<file path="config.mk">
export PLATFORM = asap7
export DESIGN_NAME = i2s_slave_receiver
export DESIGN_NICKNAME = d
export VERILOG_FILES = /design/src/rtl/i2s_pkg.sv /design/src/rtl/i2s_input_sync.sv /design/src/rtl/i2s_slave_receiver.sv
export SDC_FILE = /design/constraint.sdc
export NUM_CORES = 1
export LEC_CHECK = 0
export CORE_ASPECT_RATIO = 1.25
export CORE_UTILIZATION = 40
export CORNER = BC
export CTS_CLUSTER_SIZE = 16
export DETAILED_ROUTE_END_ITERATION = 7
export DONT_BUFFER_PORTS = 1
export GPL_TIMING_DRIVEN = 0
export SLEW_MARGIN = 20
export SYNTH_ARGS = -nofsm -noshare
export SYNTH_HDL_FRONTEND = slang
export SYNTH_HIERARCHICAL = 1
export SYNTH_MINIMUM_KEEP_SIZE = 0
export SYNTH_SLANG_ARGS = --single-unit
</file>
<file path="constraint.sdc">
# times in ps, capacitances in fF
create_clock -name clk -period 470 [get_ports clk]
set_clock_uncertainty 15 [all_clocks]
set_input_delay 94 -clock clk [delete_from_list [all_inputs] [get_ports clk]]
set_output_delay 94 -clock clk [all_outputs]
set_load 1 [all_outputs]
</file>
<file path="src/rtl/i2s_pkg.sv">
// i2s_pkg: shared widths and receiver state encoding for the I2S receive path
package i2s_pkg;
    localparam int SAMPLE_BITS_DEF = 24;
    localparam int SLOT_BITS_DEF   = 32;
    localparam int FRAME_BITS      = 2 * SAMPLE_BITS_DEF;
    typedef enum logic [1:0] {SYNC, LEFT, RIGHT} rx_state_t;
endpackage

</file>
<file path="src/rtl/i2s_input_sync.sv">
// i2s_input_sync: 2-FF synchronisers for bclk/lrclk/sdata plus a bclk rising-edge strobe
module i2s_input_sync (
    input  logic clk,
    input  logic arst,
    input  logic bclk,
    input  logic lrclk,
    input  logic sdata,
    output logic rise,
    output logic lrclk_s,
    output logic sdata_s
);
    logic [2:0] bclk_q;
    logic [1:0] lrclk_q;
    logic [1:0] sdata_q;
    // two synchroniser stages per pin; bclk keeps a third stage for edge detection
    always_ff @(posedge clk or posedge arst) begin
        if (arst) begin
            bclk_q  <= '0;
            lrclk_q <= '0;
            sdata_q <= '0;
        end else begin
            bclk_q  <= {bclk_q[1:0], bclk};
            lrclk_q <= {lrclk_q[0], lrclk};
            sdata_q <= {sdata_q[0], sdata};
        end
    end
    assign rise    = bclk_q[1] & ~bclk_q[2];
    assign lrclk_s = lrclk_q[1];
    assign sdata_s = sdata_q[1];
endmodule

</file>
<file path="src/rtl/i2s_slave_receiver.sv">
// i2s_slave_receiver: I2S deserialiser presenting {left,right} frames on valid/ready;
// define I2S_RX_FRAMEERR_EN to add the slot-length check and its frame_err pulse
module i2s_slave_receiver
    import i2s_pkg::*;
#(
    parameter int SAMPLE_BITS = SAMPLE_BITS_DEF,
    parameter int SLOT_BITS   = SLOT_BITS_DEF
) (
    input  logic                     clk,
    input  logic                     arst,
    input  logic                     i2s_bclk,
    input  logic                     i2s_lrclk,
    input  logic                     i2s_sdata,
    output logic [2*SAMPLE_BITS-1:0] out_data,
    output logic                     out_valid,
    input  logic                     out_ready,
    output logic                     overflow,
`ifdef I2S_RX_FRAMEERR_EN
    output logic                     frame_err,
`endif
    input  logic                     overflow_clr
);
    localparam int CW = $clog2(SAMPLE_BITS + 1);
    localparam logic [CW-1:0] CNT_MAX = CW'(SAMPLE_BITS);
    localparam logic [SAMPLE_BITS-1:0] MSB_ONE = {1'b1, {(SAMPLE_BITS-1){1'b0}}};

    logic                     rise, lrclk_s, sdata_s;
    logic                     lr_prev_q;
    logic [CW-1:0]            bit_cnt_q;
    logic [SAMPLE_BITS-1:0]   shreg_q, shreg_cap, left_hold_q;
    rx_state_t                state_q, state_d;
    logic                     lr_edge, latch_left, frame_done;
    logic                     take, load;
    logic [2*SAMPLE_BITS-1:0] out_data_q, out_data_d;
    logic                     out_valid_q, out_valid_d;
    logic                     overflow_q, overflow_d;

    i2s_input_sync u_sync (
        .clk     (clk),
        .arst    (arst),
        .bclk    (i2s_bclk),
        .lrclk   (i2s_lrclk),
        .sdata   (i2s_sdata),
        .rise    (rise),
        .lrclk_s (lrclk_s),
        .sdata_s (sdata_s)
    );

    // current bit merged into the shift register; a slot edge latches this merged value
    // because the one-bit-delay bit still belongs to the slot that is ending
    always_comb begin
        lr_edge   = rise && (lrclk_s != lr_prev_q);
        shreg_cap = (bit_cnt_q < CNT_MAX) ? (shreg_q | ({SAMPLE_BITS{sdata_s}} & (MSB_ONE >> bit_cnt_q))) : shreg_q;
    end

    // bit capture, slot restart and left-channel hold, all advancing on bclk rise
    always_ff @(posedge clk or posedge arst) begin
        if (arst) begin
            lr_prev_q   <= 1'b0;
            bit_cnt_q   <= '0;
            shreg_q     <= '0;
            left_hold_q <= '0;
        end else if (rise) begin
            lr_prev_q <= lrclk_s;
            shreg_q   <= lr_edge ? '0 : shreg_cap;
            bit_cnt_q <= lr_edge ? '0 : ((bit_cnt_q < CNT_MAX) ? bit_cnt_q + 1'b1 : bit_cnt_q);
            if (latch_left) left_hold_q <= shreg_cap;
        end
    end

    // FSM state register
    always_ff @(posedge clk or posedge arst) begin
        if (arst) state_q <= SYNC;
        else      state_q <= state_d;
    end

    // FSM next state: SYNC waits for the first lrclk fall so a partial frame is never emitted
    always_comb begin
        state_d = state_q;
        if (lr_edge) begin
            unique case (state_q)
                SYNC:    state_d = lrclk_s ? SYNC : LEFT;
                LEFT:    state_d = lrclk_s ? RIGHT : LEFT;
                RIGHT:   state_d = lrclk_s ? RIGHT : LEFT;
                default: state_d = SYNC;
            endcase
        end
    end

    // FSM outputs: left-sample latch on lrclk rise, frame completion on lrclk fall
    always_comb begin
        latch_left = lr_edge && (state_q == LEFT) && lrclk_s;
        frame_done = lr_edge && (state_q == RIGHT) && !lrclk_s;
    end

    // output handshake: load when the slot is free or emptying this cycle, else drop and flag
    always_comb begin
        take        = out_valid_q && out_ready;
        load        = frame_done && (!out_valid_q || out_ready);
        out_valid_d = load || (out_valid_q && !take);
        out_data_d  = load ? {left_hold_q, shreg_cap} : out_data_q;
        overflow_d  = (frame_done && !load) || (overflow_q && !overflow_clr);
    end

    // output registers
    always_ff @(posedge clk or posedge arst) begin
        if (arst) begin
            out_data_q  <= '0;
            out_valid_q <= 1'b0;
            overflow_q  <= 1'b0;
        end else begin
            out_data_q  <= out_data_d;
            out_valid_q <= out_valid_d;
            overflow_q  <= overflow_d;
        end
    end

    assign out_data  = out_data_q;
    assign out_valid = out_valid_q;
    assign overflow  = overflow_q;

`ifdef I2S_RX_FRAMEERR_EN
    localparam int SW = $clog2(SLOT_BITS + 1) + 1;
    localparam logic [SW-1:0] SLOT_LEN = SW'(SLOT_BITS);
    logic [SW-1:0] slot_cnt_q;
    logic          frame_err_q;
    // slot length runs MSB rise through delay-bit rise; checked at each edge once framed
    always_ff @(posedge clk or posedge arst) begin
        if (arst) begin
            slot_cnt_q  <= '0;
            frame_err_q <= 1'b0;
        end else begin
            frame_err_q <= lr_edge && (state_q != SYNC) && (slot_cnt_q + 1'b1 != SLOT_LEN);
            if (rise) slot_cnt_q <= lr_edge ? '0 : ((slot_cnt_q != '1) ? slot_cnt_q + 1'b1 : slot_cnt_q);
        end
    end
    assign frame_err = frame_err_q;
`endif
endmodule

</file>
==> results of run 1 <==
==> sequential cells by signal, indices dropped and copies added (netlist names) <==
| register | flops |
|---|---|
| u_sync/sdata_q | 2 |
| state_q | 2 |
| u_sync/lrclk_q | 2 |
| bit_cnt_q | 5 |
| lr_prev_q | 1 |
| u_sync/bclk_q | 3 |
| out_valid | 1 |
| shreg_q | 24 |
| overflow | 1 |
| left_hold_q | 24 |
| out_data | 48 |
==> timing repair <==
action / CTS / global route
hold buffers: 0 / 2
hold endpoints to repair: 0 / 2
gates resized for setup: 0 / 0
==> logic make-up after synthesis <==
family | Yosys count | share of synthesized area, %
flops | 113 | 56.84
other cells | 2 | 0.1161
compound gates | 137 | 20.62
buf+inv | 104 | 8.067
simple gates | 117 | 14.14
xor+xnor | 1 | 0.2128
==> where the power goes <==
part | internal [mW] | switching [mW] | total, mW
Clock | 0.296 | 0.158 | 0.454
Sequential | 0.496 | 0.0855 | 0.581
Combinational | 0.165 | 0.179 | 0.344
==> placed cells by master (no fill, tap or decap), drive strengths merged <==
cell       instances
AND3              14
BUF               62
OAI21             11
XNOR2              1
OR3               17
NOR2               6
OR4                1
OAI22             20
TIEHI            113
AND5               2
OA21              58
INV               77
OR5                2
OR2                7
AOI21             25
DFFASRHQN        113
NAND3              3
AO32               2
OA211             15
NAND2             62
AND2               2
AND4               1
AO21               6
==> area by class of cell <==
class	instances	area, sq um	area share (%)
Sequential cell	113	42.84	47.76
Multi-Input combinational cell	255	26.36	29.39
Tie cell	113	4.943	5.510
Clock buffer	25	4.899	5.462
Tap cell	112	3.266	3.641
Inverter	71	3.193	3.560
Buffer	33	2.916	3.251
Timing Repair Buffer	4	0.7873	0.8778
Clock inverter	6	0.4957	0.5527
==> final timing paths <==
| check | endpoint | slack [ps] | from |
|---|---|---|---|
| worst max-delay path | out_valid | 238 | out_valid$_DFF_PP0_ |
| worst min-delay path | u_sync/lrclk_q[0]$_DFF_PP0_ | 4 | i2s_lrclk |
| worst max register to register | left_hold_q[21]$_DFFE_PP0P_ | 255 | u_sync/bclk_q[1]$_DFF_PP0_ |
| worst min register to register | u_sync/lrclk_q[1]$_DFF_PP0_ | 16 | u_sync/lrclk_q[0]$_DFF_PP0_ |
| max in group asynchronous | out_data[31]$_DFFE_PP0P_ | 367 | arst |
| min in group asynchronous | u_sync/sdata_q[0]$_DFF_PP0_ | 11 | arst |
==> per-stage QoR <==
step	power (mW)	setup WS (ps)	util, %	area [sq um]	hold slack [ps]
floorplan	0.8903	165.8	-	80.22	15.83
global placement	0.9284	116.6	45.24	83.49	15.98
detailed placement	0.9343	221.7	45.61	84.16	16.37
CTS	1.387	237.4	48.53	89.55	3.539
global route	1.422	233.2	48.61	89.70	0.5215
finish	1.379	238.3	48.61	89.70	4.460
==> metal layers <==
metal / share of wire, % / up-vias / global-route usage [%] / routed length (um)
M2: 37 / 2700 / 15.34 / 527
M7: 0 / - / 0 / 0
M5: 3.6 / 0 / 2.575 / 52
M6: 0 / 0 / 0 / 0
M3: 53 / 220 / 15.48 / 764
M1: - / 1707 / - / -
M4: 6.1 / 53 / 2.485 / 88
==> synthesized netlist by cell type, types with 3 or more instances <==
cell type    count
OA21x2          58
INVx1           69
BUFx2           22
OAI21x1         11
OAI22x1         20
OA211x2         15
AND3x1          14
BUFx3            6
OR3x1           17
AOI21x1         25
NAND2x1         62
NAND3x1          3
AO21x1           6
OR2x2            7
DFFASRHQNx1    113
NOR2x1           6
==> results_dict.tcl, run 1 <==
set metrics [dict create \
    postRouteAntennaNets 0 \
    clk_latency_ps 63 \
    cts_root_buf "BUFx4" \
    synthTopCellsByArea "DFFASRHQNx1, OA21x2, NAND2x1, INVx1, OAI22x1" \
    core_sq_um 184.5 \
    worst-path-max-fanout 3 \
    layout-drive-gt1-share_pct 24.84 \
    max_cap_violations 0 \
    die_h_um 17.35 \
    area_growth_pct 19.02 \
    die_area_sq_um 247.6 \
    min_period_over_period_pct 49.30 \
    initial_core_util_pct 40.84 \
    synth_cells 474 \
    path_cells "INVx1" \
    path_class "flip-flop to primary output" \
    antenna_cells 0 \
    hold_violations 0 \
    dp_cells 699 \
    yosys.area.top_type "DFFASRHQNx1" \
    finalMaxSlewViolations 0 \
    wire_per_inst_um 1.956 \
    vias 4680 \
    cts_setup_buffers 0 \
    grt_max_degree 52 \
    place.gp.congestion 0.5495 \
    avgSynthCellArea_sq_um 0.1590 \
    clkTransAtPathRegs_ps 11 \
    synth_cell_type_count 30 \
    path_buf_inv 1 \
    rsz0062_at_grt "no" \
    cts_tree "done" \
    fillCellCount 933 \
    cts_max_level 4 \
    pin_count 57 \
    period_needed_ps 231.7 \
    track_usage_pct 7.328 \
    grt_pass1_vias 4315 \
    peakVddDrop_mv 3.183 \
    io_buffers 0 \
    holdPathStages 0 \
    wirelength_um 1432 \
    fin_setup_tns_ps 0 \
    fin_nets 615 \
    cts-buffers-inserted 17 \
    worst_pin_slew_ps 71.15 \
    crit_cells 1 \
    crit_slowest_cell "DFFASRHQNx1" \
    max_freq_ghz 4.316 \
    dr.pass1.iters 3 \
    outcome "completed" \
    layoutNonFillerInstCount 732 \
    power_leakage_nw 41.58 \
    cts_sinks 113 \
    finalSetupViolCount 0 \
    grt_overflow_total 0 \
    cp.arrival_ps 123 \
    netlist_area_sq_um 75.36 \
    synthArstFlopShare_pct 100.0 \
    cp_slowest_stage_delay_ps 48 \
    row_count 56 \
    clockBufferDepth 2 \
    drtIter0Drc 92 \
    startpoint_type "flip-flop" \
    ys_ff_latch 113 \
    drc 0 \
    dp_hpwl_um 1054 \
    dieWidth_um 14.28 \
    power_density_mw_per_mm2 15370 \
    end_kind "primary output" \
    ys_warn_count 33 \
    relSlewSlack_pct 77.77 \
    synth_top_area_share_pct 56.84 \
    grt_pass1_wl_um 2287 \
    synth-main-ff-cell "DFFASRHQNx1" \
    hold_class "primary input to flip-flop" \
    critical_path_required_ps 361 \
    rr_worst_depth 7 \
    path_delay_family "flip-flops" \
    synth_seq_area_share_pct 56.84 \
    viasPerCell 6.393 \
]
Note: power is estimated with default switching activity, not from simulation.
==> inputs of run 2 (changes only) <==
- clock period: 470 -> 215 ps (I/O delays scaled with it)
==> run 2 against run 1 <==
Sequential cell count unchanged. Combinational power rose by 120%. Total power increased by 110%. Cell count grew 3.4%. Clock power rose by 100%. Critical path type is now flip-flop to flip-flop. Largest cell class unchanged.
==> results_dict.tcl, run 2 (synthesis results as in run 1) <==
set metrics [dict create \
    power_leakage_nw 42.47 \
    path_class "flip-flop to flip-flop" \
    startpoint_type "flip-flop" \
    period_needed_ps 208.9 \
    pin_count 57 \
    grt_pass1_wl_um 2287 \
    initial_core_util_pct 40.84 \
    end_kind "flip-flop" \
    clockBufferDepth 2 \
    startpoint "u_sync/lrclk_q[1]$_DFF_PP0_" \
    dr.pass1.iters 3 \
    internal-power_mw 1.999 \
    final_cell_mix "DFFASRHQNx1, TIEHIx1, INVx1" \
    track_usage_pct 7.293 \
    vias 4776 \
    dieWidth_um 14.28 \
    core_sq_um 184.5 \
    hold_class "primary input to asynchronous set/reset pin" \
    finalMaxSlewViolations 0 \
    dp_hpwl_um 1053 \
    worst_pin_slew_ps 69.68 \
    max_cap_violations 0 \
    drc 0 \
    worst-path-max-fanout 10 \
    clkTransAtPathRegs_ps 11 \
    max_freq_ghz 4.787 \
    viasPerCell 6.309 \
    wirelength_um 1437 \
    drtIter0Drc 116 \
    die_h_um 17.35 \
    place.gp.congestion 0.5520 \
    cts_setup_buffers 0 \
    critical_path_required_ps 246 \
    grt_overflow_total 0 \
    postRouteAntennaNets 0 \
    placed_cell_area_sq_um 84.16 \
    final_cell_area_sq_um 91.11 \
    p_switching_mw 0.9465 \
    io_buffers 0 \
    rsz0062_at_grt "no" \
    power_density_mw_per_mm2 32320 \
    grt_max_degree 52 \
    hold_violations 0 \
    wire_per_inst_um 1.898 \
    cp.arrival_ps 239 \
    peakVddDrop_mv 6.327 \
    outcome "completed" \
    row_count 56 \
    antenna_cells 0 \
    cts_sinks 113 \
    clk_latency_ps 62 \
    cts_tree "done" \
    cts_max_level 4 \
    fillCellCount 936 \
    reg2reg_from "u_sync/lrclk_q[1]$_DFF_PP0_" \
    fin_nets 639 \
    sw_frac_of_total_pct 32.14 \
    finalSetupViolCount 0 \
    pwr-share-comb_pct 25.8 \
    multi_input_area_sq_um 26.36 \
    fin_setup_tns_ps 0 \
    seq_area_sq_um 42.84 \
    area_growth_pct 20.89 \
    largest_register_ffs 48 \
    grt_pass1_vias 4434 \
    cts_root_buf "BUFx4" \
    cts-buffers-inserted 17 \
    layout-drive-gt1-share_pct 27.75 \
    min_period_over_period_pct 97.15 \
    die_area_sq_um 247.6 \
    clkPwrFrac_pct 31.0 \
    relSlewSlack_pct 78.22 \
    seqPwrFrac_pct 43.1 \
]
[run 2: cell count changes in the layout (fill, tap and decap cells not counted)]
cell,previous run,this run
INVx3,4,6
BUFx12,4,1
INVx5,1,4
BUFx8,3,2
BUFx6f,2,3
BUFx2,25,47
BUFx3,6,7
[run 2: cell type report]
| type | instances | area share [%] |
|---|---|---|
| buffer | 33 | 3.297 |
| timing repair buffer | 28 | 2.784 |
| multi-input combinational | 255 | 28.93 |
| sequential | 113 | 47.02 |
| inverter | 71 | 3.505 |
| tap | 112 | 3.585 |
| clock buffer | 21 | 4.417 |
| tie | 113 | 5.425 |
| clock inverter | 11 | 1.040 |
[run 2: critical path: stages, from the launching register on]
cell         delay [ps]
DFFASRHQNx1          38
INVx1                 7
BUFx3                18
INVx2                12
AND5x1               30
BUFx3                26
OA211x2              31
AOI21x1              10
[run 2: path summary, 6_finish.rpt]
kind                                                     to  slack (ps)  cells after the start
worst max-delay path               out_data[18]$_DFFE_PP0P_           6                      7
worst min-delay path                  lr_prev_q$_DFFE_PP0P_           2                      4
worst max register to register     out_data[18]$_DFFE_PP0P_           6                      7
worst min register to register  u_sync/sdata_q[1]$_DFF_PP0_          17                      1
max in group asynchronous          out_data[23]$_DFFE_PP0P_         124                      5
min in group clk                         overflow$_DFF_PP0_           6                      5
[run 2: timing repair]
action | 4_1_cts | 5_1_grt
setup endpoints to repair | 0 | 16
gates resized for setup | 0 | 4
hold buffers | 26 | 0
endpoints found under the hold margin | 118 | 0
[run 2: through the flow]
stage | utilization, % | power [mW] | worst slack (ps) | cells | hold WS (ps)
2_1_floorplan | - | 1.943 | 19.51 | 585 | 15.83
3_3_place_gp | 45.25 | 2.026 | 9.659 | 697 | 15.99
3_5_place_dp | 45.61 | 2.041 | 6.958 | 699 | 16.40
5_1_grt | 49.38 | 3.038 | 0.8760 | 757 | 0.7732
4_1_cts | 49.33 | 2.964 | 2.314 | 757 | 0.5749
6_report | 49.38 | 2.945 | 6.118 | 757 | 1.513
[run 2: metal layers]
layer / track usage [%] / routed length (um)
M2: 15.16 / 536
M3: 15.94 / 770
M4: 1.903 / 82
M5: 2.559 / 48
M6: 0 / 0
M7: 0 / 0
[run 2: power groups by stage]
stage / combinational [mW] / sequential (mW) / clock [mW]
floorplan: 0.677 / 1.27 / 0
global placement: 0.739 / 1.29 / 0
detailed placement: 0.754 / 1.29 / 0
CTS: 0.768 / 1.27 / 0.924
global route: 0.803 / 1.29 / 0.948
finish: 0.760 / 1.27 / 0.914
